<file path="src/rtl/io_pkg.sv">
// ----------------------------------------------------------------------------
// io_pkg
//   Shared definitions for the memory-mapped key input device: register
//   addresses, KCTRL bit positions, the debounce defaults and a small status
//   struct with a helper that places it on the read bus.
// ----------------------------------------------------------------------------
package io_pkg;

  // Register map (full 32-bit compare).
  localparam logic [31:0] ADDR_KDATA = 32'hF000_0010;  // key data, read-only
  localparam logic [31:0] ADDR_KCTRL = 32'hF000_0110;  // key control/status

  // KCTRL bit positions.
  localparam int KCTRL_READY   = 0;
  localparam int KCTRL_OVERRUN = 1;
  localparam int KCTRL_IE      = 8;

  // Debounce defaults: 10 ms at 50 MHz; the counter must hold the value - 1.
  localparam int DEFAULT_DEBOUNCE_CYCLES = 500000;
  localparam int DEFAULT_CNT_BITS        = 20;

  localparam int NUM_KEYS = 4;

  // Software-visible status held in KCTRL.
  typedef struct packed {
    logic ie;
    logic overrun;
    logic ready;
  } kctrl_t;

  // Places the status fields at their KCTRL bit positions; all other bits 0.
  function automatic logic [31:0] kctrl_word(input kctrl_t s);
    logic [31:0] w;
    w                = '0;
    w[KCTRL_READY]   = s.ready;
    w[KCTRL_OVERRUN] = s.overrun;
    w[KCTRL_IE]      = s.ie;
    return w;
  endfunction

endpackage : io_pkg

</file>
<file path="src/rtl/key_debouncer.sv">
// ----------------------------------------------------------------------------
// key_debouncer
//   One key: two-flop synchronizer followed by a stability counter. A new
//   level is accepted only after the synchronized input has disagreed with
//   the accepted state for DEBOUNCE_CYCLES consecutive cycles; any shorter
//   disagreement clears the counter and is discarded.
//
// Ports
//   clk       system clock
//   reset     asynchronous, active-high reset
//   key_n_i   raw key, active-low (0 = pressed), asynchronous to clk
//   stable_o  debounced key state, active-high (1 = pressed)
//   toggle_o  1 in the cycle whose clock edge flips stable_o
// ----------------------------------------------------------------------------
module key_debouncer
  import io_pkg::*;
#(
  parameter int DEBOUNCE_CYCLES = DEFAULT_DEBOUNCE_CYCLES,
  parameter int CNT_BITS        = DEFAULT_CNT_BITS
) (
  input  logic clk,
  input  logic reset,
  input  logic key_n_i,
  output logic stable_o,
  output logic toggle_o
);

  localparam logic [CNT_BITS-1:0] CNT_LAST = CNT_BITS'(DEBOUNCE_CYCLES - 1);

  logic                sync1_q;
  logic                sync2_q;
  logic                stable_q;
  logic                stable_d;
  logic [CNT_BITS-1:0] cnt_q;
  logic [CNT_BITS-1:0] cnt_d;
  logic                differ;

  // The raw key is active-low and stable is active-high, so the two agree
  // when their levels are opposite; equal levels mean a pending change.
  assign differ = (sync2_q == stable_q);

  always_comb begin
    // NOTE: every output of a combinational block gets a default first so no
    // path leaves it unassigned, which would otherwise infer a latch.
    cnt_d    = cnt_q;
    stable_d = stable_q;
    toggle_o = 1'b0;
    if (!differ) begin
      cnt_d = '0;
    end else if (cnt_q == CNT_LAST) begin
      stable_d = ~stable_q;
      cnt_d    = '0;
      toggle_o = 1'b1;
    end else begin
      cnt_d = cnt_q + CNT_BITS'(1);
    end
  end

  // Synchronizer flops reset to 1 (released) so reset never looks like a press.
  always_ff @(posedge clk or posedge reset) begin
    if (reset) begin
      // NOTE: state registers use non-blocking assignments so every flop
      // samples the values from before this edge, independent of order.
      sync1_q  <= 1'b1;
      sync2_q  <= 1'b1;
      stable_q <= 1'b0;
      cnt_q    <= '0;
    end else begin
      sync1_q  <= key_n_i;
      sync2_q  <= sync1_q;
      stable_q <= stable_d;
      cnt_q    <= cnt_d;
    end
  end

  assign stable_o = stable_q;

endmodule : key_debouncer

</file>
<file path="src/rtl/key_io_device.sv">
// ----------------------------------------------------------------------------
// key_io_device
//   Memory-mapped input device for the four push-buttons. Each key is
//   synchronized and debounced; KDATA presents the debounced keys (pressed
//   = 1). Any accepted change sets the ready flag; a change that arrives
//   while ready is still set and not being read sets the overrun flag.
//
//   Optional feature (macro KEY_INTR_EN): KCTRL bit 8 becomes a read/write
//   interrupt enable and intr is a registered copy of IE & ready. Without
//   the macro, bit 8 reads 0, writes to it are ignored, and intr is 0.
//
// Ports
//   clk      system clock
//   reset    asynchronous, active-high reset
//   KEY      raw keys, active-low, asynchronous to clk
//   addr     memory address
//   isLoad   load access this cycle
//   isStore  store access this cycle (wins over isLoad)
//   wrData   store data
//   rdData   read data, zero unless a load hits KDATA or KCTRL
//   intr     interrupt request
// ----------------------------------------------------------------------------
module key_io_device
  import io_pkg::*;
#(
  parameter int DBITS           = 32,
  parameter int DEBOUNCE_CYCLES = DEFAULT_DEBOUNCE_CYCLES,
  parameter int CNT_BITS        = DEFAULT_CNT_BITS
) (
  input  logic                 clk,
  input  logic                 reset,
  input  logic [NUM_KEYS-1:0]  KEY,
  input  logic [DBITS-1:0]     addr,
  input  logic                 isLoad,
  input  logic                 isStore,
  input  logic [DBITS-1:0]     wrData,
  output logic [DBITS-1:0]     rdData,
  output logic                 intr
);

  // --------------------------------------------------------------------------
  // Debounce
  // --------------------------------------------------------------------------
  logic [NUM_KEYS-1:0] stable;
  logic [NUM_KEYS-1:0] toggle;
  logic                change;

  for (genvar i = 0; i < NUM_KEYS; i++) begin : g_key
    key_debouncer #(
      .DEBOUNCE_CYCLES (DEBOUNCE_CYCLES),
      .CNT_BITS        (CNT_BITS)
    ) u_debouncer (
      .clk      (clk),
      .reset    (reset),
      .key_n_i  (KEY[i]),
      .stable_o (stable[i]),
      .toggle_o (toggle[i])
    );
  end

  // Several keys flipping on the same edge count as a single change.
  assign change = |toggle;

  // --------------------------------------------------------------------------
  // Address decode. A simultaneous load and store is a store only, so the
  // read side effect (clearing ready) and the read data are both suppressed.
  // --------------------------------------------------------------------------
  logic hit_kdata;
  logic hit_kctrl;
  logic rd_access;
  logic kdata_rd;
  logic kctrl_rd;
  logic kctrl_wr;

  assign hit_kdata = (addr == DBITS'(ADDR_KDATA));
  assign hit_kctrl = (addr == DBITS'(ADDR_KCTRL));
  assign rd_access = isLoad & ~isStore;
  assign kdata_rd  = rd_access & hit_kdata;
  assign kctrl_rd  = rd_access & hit_kctrl;
  assign kctrl_wr  = isStore & hit_kctrl;

  // --------------------------------------------------------------------------
  // Status flags
  // --------------------------------------------------------------------------
  logic ready_q;
  logic ready_d;
  logic overrun_q;
  logic overrun_d;
  logic ie_q;

  always_comb begin
    ready_d   = ready_q;
    overrun_d = overrun_q;

    // A change that will be lost because ready is still pending and nobody is
    // consuming it right now is an overrun; this beats a clearing store.
    if (change && ready_q && !kdata_rd) begin
      overrun_d = 1'b1;
    end else if (kctrl_wr && !wrData[KCTRL_OVERRUN]) begin
      overrun_d = 1'b0;
    end

    // A new change re-arms ready even if KDATA is being read this cycle.
    if (change) begin
      ready_d = 1'b1;
    end else if (kdata_rd) begin
      ready_d = 1'b0;
    end
  end

  always_ff @(posedge clk or posedge reset) begin
    if (reset) begin
      ready_q   <= 1'b0;
      overrun_q <= 1'b0;
    end else begin
      ready_q   <= ready_d;
      overrun_q <= overrun_d;
    end
  end

  // --------------------------------------------------------------------------
  // Optional interrupt
  // --------------------------------------------------------------------------
`ifdef KEY_INTR_EN
  logic ie_d;
  logic intr_q;

  assign ie_d = kctrl_wr ? wrData[KCTRL_IE] : ie_q;

  // intr follows ready one cycle later in both directions.
  always_ff @(posedge clk or posedge reset) begin
    if (reset) begin
      ie_q   <= 1'b0;
      intr_q <= 1'b0;
    end else begin
      ie_q   <= ie_d;
      intr_q <= ie_q & ready_q;
    end
  end

  assign intr = intr_q;
`else
  assign ie_q = 1'b0;
  assign intr = 1'b0;
`endif

  // --------------------------------------------------------------------------
  // Read data: purely combinational and zero when not selected, so it can be
  // OR-ed into the memory unit's read mux. A KDATA read shows the flags as
  // they were before this cycle's clear.
  // --------------------------------------------------------------------------
  kctrl_t      status;
  logic [31:0] status_word;

  assign status.ie      = ie_q;
  assign status.overrun = overrun_q;
  assign status.ready   = ready_q;
  assign status_word    = kctrl_word(status);

  always_comb begin
    rdData = '0;
    if (kdata_rd) begin
      rdData[NUM_KEYS-1:0] = stable;
    end else if (kctrl_rd) begin
      rdData = DBITS'(status_word);
    end
  end

  // Most store-data bits have no destination in this device.
  logic unused_wrdata;
  assign unused_wrdata = ^wrData;

endmodule : key_io_device

</file>
<file path="config.mk">
export PLATFORM = asap7
export DESIGN_NAME = key_io_device
export DESIGN_NICKNAME = d
export VERILOG_FILES = /design/src/rtl/io_pkg.sv /design/src/rtl/key_debouncer.sv /design/src/rtl/key_io_device.sv
export SDC_FILE = /design/constraint.sdc
export NUM_CORES = 1
export LEC_CHECK = 0
export BUFFER_PORTS_ARGS = -buffer_cell BUFx4_ASAP7_75t_R
export CAP_MARGIN = 20
export CORE_MARGIN = 1.2
export CORE_UTILIZATION = 40
export CORNER = TC
export CTS_CLUSTER_SIZE = 14
export DETAILED_ROUTE_END_ITERATION = 7
export HOLD_SLACK_MARGIN = 12.0
export PLACE_DENSITY = 0.7
export REMOVE_ABC_BUFFERS = 1
export SETUP_SLACK_MARGIN = 15.0
export SKIP_LAST_GASP = 1
export SYNTH_ARGS = -nofsm -noshare
export SYNTH_HDL_FRONTEND = slang
export SYNTH_SLANG_ARGS = --single-unit
</file>
<file path="constraint.sdc">
# times in ps, capacitances in fF
create_clock -name clk -period 550 [get_ports clk]
set_clock_uncertainty 15 [all_clocks]
set_input_delay 137.5 -clock clk [delete_from_list [all_inputs] [get_ports clk]]
set_output_delay 137.5 -clock clk [all_outputs]
set_load 2 [all_outputs]
</file>
[Word level (Yosys, flattened, before mapping)]
Index checks and enable logic that the tools add are counted.
Storage, ports and cells
  logic and storage cells: 76
  bits of input ports: 72
  register bits: 94
  output and inout port bits: 33
Operators by class
  bitwise operators: 9
  equality and inequality tests: 10
  add/sub/neg operators: 4
  reductions and logical operators: 12
  multiplexer cells: 23
Operator list (number)
  two-way mux 20 bit: 8
  adder 20 x 1 -> 20 bit (second input constant): 4
  equality test 20 x 19 -> 1 bit (second input constant): 4
  equality test 32 bit (second input constant): 2
  two-way mux 28 bit: 1
  two-way mux 1 bit: 12
  AND reduction 2 bit: 4
  inverter 1 bit: 5
  bitwise AND 1 bit: 4
  equality test 1 bit: 4
  two-way mux 4 bit: 1
  nonzero test 2 bit: 2
  OR reduction 4 bit: 1
  logical AND 1 bit: 3
  zero test 1 bit: 2
  two-way mux 2 bit: 1

[Logic depth before layout (Yosys ltp)]
Gate-level depths: netlist of the first run.
  depth in word-level cells: 7
  depth in mapped cells: 7
  gate-level depth less buffers: 5

[Hierarchy]
Synthesis of the first run repeated with hierarchy kept, for this count alone.
Unflattened totals
  cell total of the unflattened synthesis: 572
  area total of the unflattened synthesis: 81.123 µm²
Modules (own cells, without submodules)
  key_debouncer: cells an instance 126, area each 18.794 µm², instances 4, sequential area each 8.719 µm²
  key_io_device: cells an instance 68, area each 5.949 µm², instances 1, sequential area each 0.758 µm²

[Worst setup path after synthesis of the first run]
OpenSTA, ideal clock, no wires.
  path type: input to output
  start: input port addr[24]
  end: output port rdData[0]
  slack: 82.8 ps
  arrival time: 314.7 ps
  required time: 397.5 ps
  path buffers: 0
  stages on the path: 5
  cell sequence: OR4x1 OR5x1 NOR2x1 AND5x1 AO22x1
Between the ends
  longest elaborated chain between the ends: 4
  elaborated cells between the ends (all ways): 6
  those cells by class: eq/ne: 2; mux: 2; bitwise: 2
Ends and longest elaborated chain
  start: declaration: line key_io_device.sv:33  | input logic [DBITS-1:0] addr,
  equality test 32 bit: line key_io_device.sv:76  | assign hit_kctrl = (addr == DBITS'(ADDR_KCTRL));
  bitwise AND 1 bit: line key_io_device.sv:79  | assign kctrl_rd = rd_access & hit_kctrl;
  two-way mux 2 bit: line key_io_device.sv:164  | end else if (kctrl_rd) begin
  two-way mux 4 bit (*): line key_io_device.sv:162  | if (kdata_rd) begin
  end: declaration: line key_io_device.sv:37  | output logic [DBITS-1:0] rdData,
Mark *: on every way between the ends. The rest lies on a longest branch, timed or not.

[Worst setup path after layout of the first run]
  start: input port addr[24]
  end: output port rdData[1]
Same word-level chain as after synthesis.

==> results of run 1 <==
-- sequential cells by signal, indices dropped and copies added (netlist names) --
name and flops:
overrun_q 1, g_key.u_debouncer.cnt_q 80, g_key.u_debouncer.sync2_q 4, ready_q 1, g_key.u_debouncer.sync1_q 4, g_key.u_debouncer.stable_o 4
-- routing by layer --
metal  up-vias  share of wire [%]  global-route usage (%)
M3         232                 48                    11.9
M1        1710                  -                       -
M4          29                9.5                    2.02
M2        2519                 39                    14.3
M6           0                  0                       0
M5           0                2.8                    2.24
M7           -                  0                       0
-- cell usage in the layout (no fill, tap or decap), types with 2 or more instances in the layout --
| cell type | count |
|---|---|
| OAI21x1_ASAP7_75t_R | 21 |
| OA21x2_ASAP7_75t_R | 4 |
| BUFx10_ASAP7_75t_R | 2 |
| OR2x2_ASAP7_75t_R | 16 |
| TIEHIx1_ASAP7_75t_R | 94 |
| AO22x1_ASAP7_75t_R | 2 |
| NOR2x1_ASAP7_75t_R | 5 |
| OR3x1_ASAP7_75t_R | 33 |
| DFFASRHQNx1_ASAP7_75t_R | 94 |
| XNOR2x2_ASAP7_75t_R | 7 |
| OR5x1_ASAP7_75t_R | 15 |
| OR4x1_ASAP7_75t_R | 25 |
| AND3x1_ASAP7_75t_R | 58 |
| AND5x1_ASAP7_75t_R | 2 |
| TIELOx1_ASAP7_75t_R | 29 |
| NAND2x1_ASAP7_75t_R | 55 |
| AND2x2_ASAP7_75t_R | 18 |
| INVx1_ASAP7_75t_R | 25 |
| INVx3_ASAP7_75t_R | 3 |
| OA211x2_ASAP7_75t_R | 5 |
| BUFx4_ASAP7_75t_R | 53 |
| AND4x1_ASAP7_75t_R | 7 |
| BUFx3_ASAP7_75t_R | 2 |
| XOR2x2_ASAP7_75t_R | 15 |
-- critical path, cell delays in order --
cell and delay (ps):
BUFx4_ASAP7_75t_R 22, OR4x1_ASAP7_75t_R 37, OR5x1_ASAP7_75t_R 55, NOR2x2_ASAP7_75t_R 20
AND5x1_ASAP7_75t_R 46, AO22x1_ASAP7_75t_R 27, BUFx4_ASAP7_75t_R 27
-- metrics by stage --
| step | utilization (%) | std cells | worst slack, ps | total power, uW |
|---|---|---|---|---|
| floorplan | - | 538 | 26.8 | 147 |
| global placement | 46.6 | 680 | 22.2 | 157 |
| detailed placement | 46.6 | 680 | 20.5 | 157 |
| CTS | 47.7 | 696 | 19.5 | 275 |
| global route | 47.7 | 696 | 19.6 | 284 |
| finish | 47.7 | 696 | 23.0 | 273 |
-- cell families (layout without fill, tap and decap cells) --
kind of cell / after synthesis / in the layout / share of synthesized area [%]
flops: 94 / 94 / 51.2
xor+xnor: 23 / 23 / 5.32
simple gates: 238 / 238 / 31.5
buf+inv: 66 / 88 / 6.01
compound gates: 34 / 34 / 5.87
other cells: 2 / 123 / 0.126
-- power breakdown --
| group | total [uW] | internal [uW] | switching (uW) |
|---|---|---|---|
| clock network | 119 | 50.0 | 68.9 |
| registers | 124 | 120 | 3.50 |
| logic | 29.8 | 12.2 | 17.6 |
-- timing repair --
action	CTS	global route
endpoints found under the setup margin	0	2
setup buffers	0	0
gates resized for setup	0	2
-- how the worst max path moves through the flow --
stage	startpoint	endpoint	slack (ps)	cells past startpoint
after floorplan	reset	g_key[0].u_debouncer.sync1_q	27	1
after global placement	addr[24]	rdData[0]	22	7
after detailed placement	addr[24]	rdData[0]	20	7
after CTS	addr[24]	rdData[0]	19	7
after global routing	addr[24]	rdData[1]	20	7
final	addr[24]	rdData[1]	23	7
-- cell type report --
class / instances / area [um^2]
clock buffer: 12 / 1.40
clock inverter: 4 / 0.335
fill: 860 / 88.9
inverter: 26 / 1.17
multi-input combinational: 295 / 29.7
sequential: 94 / 35.6
tap: 96 / 2.80
tie: 123 / 5.38
timing repair buffer: 46 / 4.67
==> out/summary.log, run 1 <==
INFO  yosys          postSynth.topFlopCell=DFFASRHQNx1_ASAP7_75t_R
INFO  timing         hold_ws=30.5ps
INFO  timing         grt_setup_unrepaired=false
INFO  clock_tree     cts_tree=done
INFO  clock_tree     cts.sinks=94
INFO  critical_path  path_class=in -> out
INFO  route          post-route-drc-count=0
INFO  critical_path  critical_path.reg2reg.startpoint=g_key[0].u_debouncer.cnt_q[0]
INFO  power          ir_drop=0.00116V
INFO  critical_path  r2r-end=g_key[0].u_debouncer.cnt_q[17]
INFO  power          p_per_area=3360nW/um^2
INFO  timing         finalHoldViolations=0
INFO  critical_path  worst-path-max-fanout=4
INFO  timing         finalWorstPathRequiredPeriod=527ps
INFO  critical_path  worst-r2r-setup-slack=158ps
INFO  route          dr_wl_m4=114um
INFO  final_layout   post-route-cell-area=81.1um^2
INFO  clock_tree     worst_skew_pair.late_latency=67ps
INFO  power          total_leakage_power=0.0531uW
INFO  route          route.final.wire_length=1200um
INFO  timing         timing.final.max_slew_violations=0
INFO  global_routing gr-total-overflow=0
INFO  floorplan      initial_utilization=40.9%
INFO  timing         setup_viol_count_final=0
INFO  route          detailed_route_iter0_violations=143
INFO  yosys          dominant_cell_by_count_in_the_synthesized_netlist=DFFASRHQNx1_ASAP7_75t_R
INFO  global_routing grt_pass1_wl=2000um
INFO  clock_tree     clock_tree.root_cell=BUFx4_ASAP7_75t_R
INFO  route          routed-wl-m3=576um
INFO  final_layout   ratio_of_cells_with_drive_above_1_in_the_final_layout=22.0%
INFO  timing         finalCritPeriodShare=95.8%
INFO  min_path       timing.hold.worst_endpoint=g_key[3].u_debouncer.sync2_q
INFO  clock_tree     cts_hold_buf=0
INFO  critical_path  timing.critical_path.required=398ps
INFO  place          numPortBuffers=44
INFO  yosys          yosysSeqAreaShare=51.2%
INFO  route          routed_wire_length_per_instance=1.72um
INFO  final_layout   insertedDiodeCount=0
INFO  yosys          yosysTopAreaCell=DFFASRHQNx1_ASAP7_75t_R
INFO  timing         slew_margin_rel=45.0%
INFO  global_routing globalRouteTotalUtil=6.18%
INFO  min_path       hold_class=reg -> reg
INFO  clock_tree     cts.clk_slew.worst_paths=27ps
INFO  clock_tree     htree_num_levels=3
INFO  route          routed-via-count=4490
INFO  final_layout   nNetsFinal=667
INFO  global_routing grt_pass1_vias=4283
INFO  yosys          synthesis.instances=457
INFO  critical_path  crit_arrival=374ps
INFO  yosys          ys_top_cells_by_area=DFFASRHQNx1_ASAP7_75t_R (51%), AND3x1_ASAP7_75t_R (7.4%), NAND2x1_ASAP7_75t_R (6.9%)
INFO  yosys          synth_cell_types=28
INFO  final_layout   synthToLayoutAreaGrowth=16.6%
INFO  critical_path  timing.reg2reg.worst_path_depth=5
INFO  global_routing grt_start_max_net_pins=55
INFO  min_path       hp-start=g_key[3].u_debouncer.sync1_q
INFO  clock_tree     cts_made_buffers=9
INFO  route          route.layer.m2.wl=470um
INFO  place          placed_cell_area=79.3um^2
INFO  floorplan      ios=105
INFO  job            cap_violations=0
INFO  yosys          ys.warnings.count=1
INFO  floorplan      die_width=15.6um
INFO  route          vias_per_cell=6.45
INFO  floorplan      core_region_area=170um^2
INFO  yosys          synth-seq-cells=94
INFO  critical_path  critical_path.endpoint_type=output port
INFO  status         run_status=completed
INFO  timing         worstMarginPinSlew=176ps
INFO  place          detailed_place_hpwl=881um
INFO  floorplan      placement_rows=48
INFO  yosys          top_area_cell_type_share_of_the_netlist_area=51.2%
INFO  timing         fmax=1900MHz
INFO  timing         totalNegativeSetupSlack=0ps
INFO  place          gp_congestion=0.508
INFO  critical_path  timing.critical_path.from_type=input pin
INFO  yosys          syn_area_per_cell=0.152um^2
INFO  route          ant_nets=0
INFO  yosys          yosys-top-cells-count=DFFASRHQNx1_ASAP7_75t_R (94), AND3x1_ASAP7_75t_R (59), NAND2x1_ASAP7_75t_R (55)
INFO  yosys          asyncSetResetFlopFracSynth=100%
INFO  yosys          post_synthesis_cell_area=69.6um^2
INFO  floorplan      die-area=243um^2
INFO  clock_tree     clk_path_buf_depth=2
INFO  route          detailed_routing_iteration_count_for_the_pre_antenna_repair_pass=4
INFO  min_path       whs_path_depth=1
INFO  floorplan      fp.dieH=15.6um
Note: power is estimated with default switching activity, not from simulation.
==> inputs of run 2 (changes only) <==
--- a/config.mk
+++ b/config.mk
@@ -9,3 +9,2 @@
 export CAP_MARGIN = 20
-export CORE_MARGIN = 1.2
 export CORE_UTILIZATION = 40
--- a/constraint.sdc
+++ b/constraint.sdc
@@ -5,2 +5,2 @@
 set_output_delay 137.5 -clock clk [all_outputs]
-set_load 2 [all_outputs]
+set_load 0.5 [all_outputs]
==> run 2 against run 1 <==
Net effect:
- combinational power down 3%
- setup slack improved by 6.7 ps
- final area increased by 0.63%
- non-clock buffer count increased by 1
- die area fell by 5.1%
- critical path type unchanged
- hold slack worse by 3.5 ps
==> out/summary.log, run 2 (same netlist as run 1, synthesis figures left out) <==
INFO  power          fin_total_pwr=271uW [was 273 uW]
INFO  critical_path  worstPathCellList=BUFx4 -> OR4x1 -> OR5x1 -> NOR2x1 -> AND5x1 -> AO22x1 -> BUFx4 [was BUFx4 -> OR4x1 -> OR5x1 -> NOR2x2 -> AND5x1 -> AO22x1 -> BUFx4]
INFO  critical_path  crit_arrival=368ps [was 374 ps]
INFO  clock_tree     cts_hold_buf=0 [unchanged]
INFO  floorplan      core_region_area=170um^2 [unchanged]
INFO  power          total_leakage_power=0.0539uW [was 0.0531 uW]
INFO  power          power_switching_share=30.9% [was 33.0%]
INFO  critical_path  critical_path.most_common_cell=BUFx4_ASAP7_75t_R [unchanged]
INFO  route          routed_wire_length_per_instance=1.68um [was 1.72 um]
INFO  clock_tree     cts_made_buffers=9 [unchanged]
INFO  critical_path  timing.reg2reg.worst_path_depth=5 [unchanged]
INFO  timing         timing.final.max_slew_violations=0 [unchanged]
INFO  final_layout   ratio_of_cells_with_drive_above_1_in_the_final_layout=21.8% [was 22.0%]
INFO  power          comb_pwr_share=10.7% [was 10.9%]
INFO  power          power.share.sequential=45.8% [was 45.4%]
INFO  route          dr_wl_m4=97um [was 114 um]
INFO  min_path       whs_path_depth=1 [unchanged]
INFO  route          vias_per_cell=6.44 [was 6.45]
INFO  timing         setup_viol_count_final=0 [unchanged]
INFO  critical_path  timing.critical_path.from_type=input pin [unchanged]
INFO  global_routing gr-total-overflow=0 [unchanged]
INFO  final_layout   seq_area=35.6um^2 [unchanged]
INFO  global_routing grt_pass1_wl=1980um [was 2000 um]
INFO  place          placement.setup.worst_slack=29.1ps [was 20.5 ps]
INFO  final_layout   synthToLayoutAreaGrowth=17.3% [was 16.6%]
INFO  timing         worstMarginPinSlew=106ps [was 176 ps]
INFO  place          gp_congestion=0.527 [was 0.508]
INFO  place          detailed_place_hpwl=863um [was 881 um]
INFO  final_layout   fillers=855 [was 860]
INFO  route          routed-wl-m3=580um [was 576 um]
INFO  floorplan      initial_utilization=40.9% [unchanged]
INFO  global_routing grt_start_max_net_pins=75 [was 55]
INFO  clock_tree     cts_tree=done [unchanged]
INFO  clock_tree     cts.sinks=94 [unchanged]
INFO  timing         slew_margin_rel=66.8% [was 45.0%]
INFO  critical_path  timing.critical_path.required=398ps [about the same]
INFO  critical_path  critical_path.reg2reg.startpoint=g_key[0].u_debouncer.cnt_q[0] [unchanged]
INFO  critical_path  path_class=in -> out [unchanged]
INFO  floorplan      die-area=231um^2 [was 243 um^2]
INFO  timing         finalCritPeriodShare=94.6% [was 95.8%]
INFO  critical_path  r2r-end=g_key[0].u_debouncer.cnt_q[17] [unchanged]
INFO  clock_tree     ctsResizeCount=0 [unchanged]
INFO  timing         finalHoldViolations=0 [unchanged]
INFO  route          detailed_route_iter0_violations=172 [was 143]
INFO  final_layout   nNetsFinal=668 [was 667]
INFO  timing         postLayoutSetupSlackWorst=29.8ps [was 23.0 ps]
INFO  min_path       timing.hold.worst_endpoint=g_key[1].u_debouncer.sync2_q [was g_key[3].u_debouncer.sync2_q]
INFO  clock_tree     clk_path_buf_depth=2 [unchanged]
INFO  power          power.switching=83.7uW [was 90.0 uW]
INFO  critical_path  worst_path_max_delay_cell=OR5x1_ASAP7_75t_R [unchanged]
INFO  place          numPortBuffers=44 [unchanged]
INFO  final_layout   insertedDiodeCount=0 [unchanged]
INFO  final_layout   max_ffs_per_register=80 [unchanged]
INFO  route          ant_nets=0 [unchanged]
INFO  global_routing globalRouteTotalUtil=6.49% [was 6.18%]
INFO  clock_tree     clock_tree.root_cell=BUFx4_ASAP7_75t_R [unchanged]
INFO  timing         grt_setup_unrepaired=false [unchanged]
INFO  route          detailed_routing_iteration_count_for_the_pre_antenna_repair_pass=3 [was 4]
INFO  clock_tree     htree_num_levels=3 [unchanged]
INFO  critical_path  critical_path.endpoint_type=output port [unchanged]
INFO  floorplan      placement_rows=48 [unchanged]
INFO  route          route.final.wire_length=1170um [was 1200 um]
INFO  route          route.layer.m2.wl=441um [was 470 um]
INFO  timing         totalNegativeSetupSlack=0ps [unchanged]
INFO  power          cell_internal_pwr=187uW [was 183 uW]
INFO  power          p_per_area=3310nW/um^2 [was 3360 nW/um^2]
INFO  critical_path  worst-path-max-fanout=4 [unchanged]
INFO  timing         fmax=1920MHz [was 1900 MHz]
INFO  power          clock_power_share=43.5% [was 43.6%]
INFO  critical_path  worst-r2r-setup-slack=159ps [was 158 ps]
INFO  status         run_status=completed [unchanged]
INFO  final_layout   multi_input_area=29.7um^2 [about the same]
INFO  route          routed-via-count=4486 [was 4490]
INFO  global_routing grt_pass1_vias=4383 [was 4283]
INFO  clock_tree     postCtsSetupRepairBufs=0 [unchanged]
INFO  clock_tree     cts.clk_slew.worst_paths=26ps [was 27 ps]
INFO  job            cap_violations=0 [unchanged]
INFO  timing         finalWorstPathRequiredPeriod=520ps [was 527 ps]
INFO  floorplan      ios=105 [unchanged]
INFO  final_layout   regMostFlops=g_key.u_debouncer.cnt_q [unchanged]
INFO  final_layout   final_cell_mix=DFFASRHQNx1_ASAP7_75t_R (94), TIEHIx1_ASAP7_75t_R (94), AND3x1_ASAP7_75t_R (59) [was DFFASRHQNx1_ASAP7_75t_R (94), TIEHIx1_ASAP7_75t_R (94), AND3x1_ASAP7_75t_R (58)]
INFO  route          post-route-drc-count=0 [unchanged]
INFO  floorplan      fp.dieH=15.2um [was 15.6 um]
INFO  critical_path  timing.critical_path.slowest_cell_delay=49ps [was 55 ps]
INFO  clock_tree     worst_skew_pair.late_latency=65ps [was 67 ps]
INFO  min_path       hold_class=reg -> reg [unchanged]
INFO  floorplan      die_width=15.2um [was 15.6 um]
INFO  min_path       hp-start=g_key[1].u_debouncer.sync1_q [was g_key[3].u_debouncer.sync1_q]
INFO  power          ir_drop=0.00103V [was 0.00116 V]
-- run 2: per-layer routing --
metal  up-vias  global-route usage [%]  part of all wire, %
M1        1712                       -                    -
M2        2513                    14.3                   38
M3         213                    12.9                   50
M4          48                    1.86                  8.3
M5           0                    2.69                  4.1
M6           0                       0                    0
M7           -                       0                    0
-- run 2: metrics by stage --
stage	area (um^2)	utilization [%]	hold WS, ps	std cells
floorplan	71.8	-	31.6	538
global placement	79.2	46.6	32.1	679
detailed placement	79.2	46.6	32.1	679
CTS	81.0	47.6	28.0	695
global route	81.6	48.0	29.2	697
finish	81.6	48.0	27.0	697
-- run 2: area by class of cell --
type	count	share of cell area [%]
sequential	94	43.7
multi-input combinational	295	36.3
tie	123	6.59
timing repair buffer	47	6.39
tap	96	3.43
clock buffer	14	1.95
inverter	26	1.43
clock inverter	2	0.214
-- run 2: power by group through the flow --
stage	clock (uW)	sequential [uW]	combinational, uW
2_1_floorplan	0	127	17.4
3_3_place_gp	0	128	26.9
3_5_place_dp	0	128	27.2
4_1_cts	121	124	27.2
5_1_grt	127	124	31.0
6_report	118	124	29.0
-- run 2: worst max-delay path by stage --
stage                     cells past startpoint                            to  slack (ps)  startpoint
after floorplan                               1  g_key[0].u_debouncer.sync1_q          27       reset
after detailed placement                      7                     rdData[0]          29    addr[24]
after CTS                                     7                     rdData[0]          29    addr[24]
final                                         7                     rdData[0]          30    addr[24]
after global placement                        7                     rdData[1]          30    addr[24]
after global routing                          7                     rdData[1]          22    addr[24]
-- run 2: worst max-delay path, delay by kind of cell --
| kind | cells | cell delay, ps |
|---|---|---|
| simple gates | 4 | 160 |
| buf+inv | 2 | 45 |
| compound gates | 1 | 23 |
==> inputs of run 3 (changes only) <==
Settings changed: SYNTH_HIERARCHICAL set to 1, SYNTH_MINIMUM_KEEP_SIZE set to 0.
==> run 3 against run 2 <==
Net effect:
- register-to-register slack gained 81 ps
- largest cell class is now multi-input gates
- combinational power about the same
- clock power rose by 19%
- via count increased by 23%
- synthesized area up 17%
- final area grew 13%
- clock-buffer cell count grew 2
- sequential share of layout area decreased by 5.0 points
- critical path depth unchanged
- die area grew 14%
- synthesized cell count rose by 25%
==> out/summary.log, run 3 <==
INFO  final_layout   fillers=1009 [was 855]
INFO  timing         finalHoldViolations=0 [unchanged]
INFO  place          gp_congestion=0.567 [was 0.527]
INFO  timing         worstMarginPinSlew=204ps [was 106 ps]
INFO  clock_tree     ctsResizeCount=0 [unchanged]
INFO  timing         totalNegativeSetupSlack=0ps [unchanged]
INFO  global_routing grt_start_max_net_pins=24 [was 75]
INFO  clock_tree     cts_tree=done [unchanged]
INFO  global_routing gr-total-overflow=0 [unchanged]
INFO  min_path       hp-start=g_key[0].u_debouncer/sync1_q [was g_key[1].u_debouncer.sync1_q]
INFO  clock_tree     cts_hold_buf=0 [unchanged]
INFO  clock_tree     cts.clk_slew.worst_paths=26ps [about the same]
INFO  clock_tree     htree_num_levels=3 [unchanged]
INFO  route          dr_wl_m4=110um [was 97 um]
INFO  power          ir_drop=0.00128V [was 0.00103 V]
INFO  final_layout   insertedDiodeCount=0 [unchanged]
INFO  place          detailed_place_hpwl=1080um [was 863 um]
INFO  job            cap_violations=0 [unchanged]
INFO  timing         finalWorstPathRequiredPeriod=529ps [was 520 ps]
INFO  final_layout   max_ffs_per_register=80 [unchanged]
INFO  yosys          synth-seq-cells=94 [unchanged]
INFO  timing         grt_setup_unrepaired=false [unchanged]
INFO  floorplan      ios=105 [unchanged]
INFO  yosys          ys.warnings.count=36 [was 1]
INFO  floorplan      placement_rows=52 [was 48]
INFO  critical_path  setup.worst_path.start=addr[25] [was addr[24]]
INFO  route          route.layer.m2.wl=524um [was 441 um]
INFO  yosys          yosysSeqAreaShare=43.9% [was 51.2%]
INFO  yosys          yosysTopAreaCell=DFFASRHQNx1_ASAP7_75t_R [unchanged]
INFO  route          routed-via-count=5526 [was 4486]
INFO  floorplan      fp.dieH=16.2um [was 15.2 um]
INFO  critical_path  crit_arrival=377ps [was 368 ps]
INFO  power          fin_total_pwr=292uW [was 271 uW]
INFO  critical_path  timing.critical_path.required=398ps [about the same]
INFO  final_layout   regMostFlops=g_key.u_debouncer/cnt_q [was g_key.u_debouncer.cnt_q]
INFO  critical_path  timing.critical_path.slowest_cell_delay=57ps [was 49 ps]
INFO  global_routing grt_pass1_wl=2380um [was 1980 um]
INFO  critical_path  critical_path.most_common_cell=BUFx4_ASAP7_75t_R [unchanged]
INFO  route          detailed_route_iter0_violations=160 [was 172]
INFO  yosys          yosys-top-cells-count=DFFASRHQNx1_ASAP7_75t_R (94), INVx1_ASAP7_75t_R (57), AND3x1_ASAP7_75t_R (48) [was DFFASRHQNx1_ASAP7_75t_R (94), AND3x1_ASAP7_75t_R (59), NAND2x1_ASAP7_75t_R (55)]
INFO  yosys          dominant_cell_by_count_in_the_synthesized_netlist=DFFASRHQNx1_ASAP7_75t_R [unchanged]
INFO  final_layout   nNetsFinal=768 [was 668]
INFO  final_layout   multi_input_area=38.8um^2 [was 29.7 um^2]
INFO  floorplan      core_region_area=199um^2 [was 170 um^2]
INFO  route          routed-wl-m3=744um [was 580 um]
INFO  final_layout   ratio_of_cells_with_drive_above_1_in_the_final_layout=27.2% [was 21.8%]
INFO  critical_path  critical_path.endpoint_type=output port [unchanged]
INFO  power          p_per_area=3170nW/um^2 [was 3310 nW/um^2]
INFO  route          routed_wire_length_per_instance=1.80um [was 1.68 um]
INFO  yosys          postSynth.topFlopCell=DFFASRHQNx1_ASAP7_75t_R [unchanged]
INFO  place          placed_cell_area=89.9um^2 [was 79.2 um^2]
INFO  timing         hold_ws=28.7ps [was 27.0 ps]
INFO  critical_path  worstPathCellList=BUFx4 -> OR4x1 -> OR5x1 -> OR4x2 -> NOR3x1 -> OA211x2 -> BUFx4 [was BUFx4 -> OR4x1 -> OR5x1 -> NOR2x1 -> AND5x1 -> AO22x1 -> BUFx4]
INFO  critical_path  critical-path-top-delay-family=simple AND/OR/NAND/NOR gates [unchanged]
INFO  route          ant_nets=0 [unchanged]
INFO  yosys          synth_cell_types=29 [was 28]
INFO  yosys          asyncSetResetFlopFracSynth=100% [unchanged]
INFO  yosys          ys_top_cells_by_area=DFFASRHQNx1_ASAP7_75t_R (44%), AND3x1_ASAP7_75t_R (5.2%), NAND2x1_ASAP7_75t_R (4.0%) [was DFFASRHQNx1_ASAP7_75t_R (51%), AND3x1_ASAP7_75t_R (7.4%), NAND2x1_ASAP7_75t_R (6.9%)]
INFO  clock_tree     clock_tree.root_cell=BUFx4_ASAP7_75t_R [unchanged]
INFO  clock_tree     cts.sinks=94 [unchanged]
INFO  yosys          syn_area_per_cell=0.142um^2 [was 0.152 um^2]
INFO  timing         timing.final.max_slew_violations=0 [unchanged]
INFO  floorplan      die-area=264um^2 [was 231 um^2]
INFO  global_routing grt_pass1_vias=5271 [was 4383]
INFO  status         run_status=completed [unchanged]
INFO  route          post-route-drc-count=0 [unchanged]
INFO  place          numPortBuffers=44 [unchanged]
INFO  final_layout   final_cell_mix=DFFASRHQNx1_ASAP7_75t_R (94), TIEHIx1_ASAP7_75t_R (94), INVx1_ASAP7_75t_R (57) [was DFFASRHQNx1_ASAP7_75t_R (94), TIEHIx1_ASAP7_75t_R (94), AND3x1_ASAP7_75t_R (59)]
INFO  route          route.final.wire_length=1450um [was 1170 um]
INFO  route          vias_per_cell=6.86 [was 6.44]
INFO  timing         finalCritPeriodShare=96.2% [was 94.6%]
INFO  critical_path  critical_path.reg2reg.startpoint=g_key[3].u_debouncer/cnt_q[5] [was g_key[0].u_debouncer.cnt_q[0]]
INFO  floorplan      die_width=16.2um [was 15.2 um]
INFO  critical_path  path_class=in -> out [unchanged]
INFO  critical_path  worst_path_max_delay_cell=OR4x2_ASAP7_75t_R [was OR5x1_ASAP7_75t_R]
INFO  final_layout   seq_area=35.6um^2 [unchanged]
INFO  floorplan      initial_utilization=40.7% [was 40.9%]
INFO  min_path       hold_class=reg -> reg [unchanged]
INFO  yosys          synthesis.instances=572 [was 457]
INFO  final_layout   synthToLayoutAreaGrowth=13.6% [was 17.3%]
INFO  timing         setup_viol_count_final=0 [unchanged]
INFO  final_layout   post-route-cell-area=92.1um^2 [was 81.6 um^2]
INFO  critical_path  timing.critical_path.buf_inv=2 [unchanged]
INFO  yosys          top_area_cell_type_share_of_the_netlist_area=43.9% [was 51.2%]
INFO  timing         fmax=1890MHz [was 1920 MHz]
INFO  route          detailed_routing_iteration_count_for_the_pre_antenna_repair_pass=4 [was 3]
INFO  global_routing globalRouteTotalUtil=6.76% [was 6.49%]
INFO  critical_path  timing.critical_path.from_type=input pin [unchanged]
INFO  clock_tree     worst_skew_pair.late_latency=67ps [was 65 ps]
INFO  timing         slew_margin_rel=36.4% [was 66.8%]
INFO  clock_tree     postCtsSetupRepairBufs=0 [unchanged]
INFO  critical_path  worst-path-max-fanout=4 [unchanged]
INFO  power          total_leakage_power=0.0626uW [was 0.0539 uW]
INFO  yosys          post_synthesis_cell_area=81.1um^2 [was 69.6 um^2]
INFO  clock_tree     clk_path_buf_depth=2 [unchanged]
INFO  clock_tree     cts_made_buffers=9 [unchanged]
-- run 3: cell families (layout without fill, tap and decap cells) --
kind of cell / count (synthesis) / count (layout) / synth area share (%)
AO/OA/AOI/OAI: 72 / 72 / 12.1
buffers and inverters: 106 / 118 / 7.91
XOR/XNOR: 16 / 16 / 3.16
flip-flops: 94 / 94 / 43.9
AND/OR/NAND/NOR: 278 / 278 / 32.5
other: 6 / 123 / 0.324
-- run 3: worst reg2reg max path: cells and delay by family, from the launching register on --
family / cells / stage delay [ps]
flops: 1 / 81
compound gates: 1 / 34
simple gates: 3 / 175
-- run 3: path summary, 6_finish.rpt --
kind                                                       end  slack [ps]  cells past startpoint
worst min-delay path              g_key[0].u_debouncer/sync2_q          29                      1
worst max register to register  g_key[3].u_debouncer/cnt_q[17]         240                      4
min in group asynchronous                              ready_q          64                      2
max in group asynchronous         g_key[1].u_debouncer/sync1_q         316                      2
worst max-delay path                                 rdData[0]          21                      7
worst min register to register    g_key[0].u_debouncer/sync2_q          29                      1
-- run 3: layout make-up --
cell class | count | share of cell area, %
Inverter | 57 | 2.71
Multi-Input combinational cell | 366 | 42.1
Tap cell | 104 | 3.29
Timing Repair Buffer | 45 | 4.97
Tie cell | 123 | 5.84
Sequential cell | 94 | 38.7
Clock buffer | 16 | 2.37
-- run 3: metal layers --
layer  up-vias  GRT usage (%)  share of wire, %
M1        2096              -                 -
M2        3048           14.6                36
M3         315           14.1                51
M4          67           1.84               7.6
M5           0           2.50               4.5
M6           0              0                 0
M7           -              0                 0
-- run 3: report_power, final --
| part | leakage [uW] | internal (uW) | total [uW] | switching (uW) |
|---|---|---|---|---|
| Clock | 0.00292 | 75.2 | 140 | 65.3 |
| Sequential | 0.0137 | 119 | 122 | 3.32 |
| Combinational | 0.0460 | 12.6 | 28.9 | 16.2 |
| Total | 0.0626 | 207 | 292 | 84.8 |
-- run 3: stage by stage --
stage	std cells	setup WS (ps)	util (%)
after global routing	805	17.5	46.2
after detailed placement	789	17.9	45.1
after global placement	789	21.4	45.1
after CTS	805	17.8	46.2
after floorplan	640	83.0	-
final	805	20.7	46.2
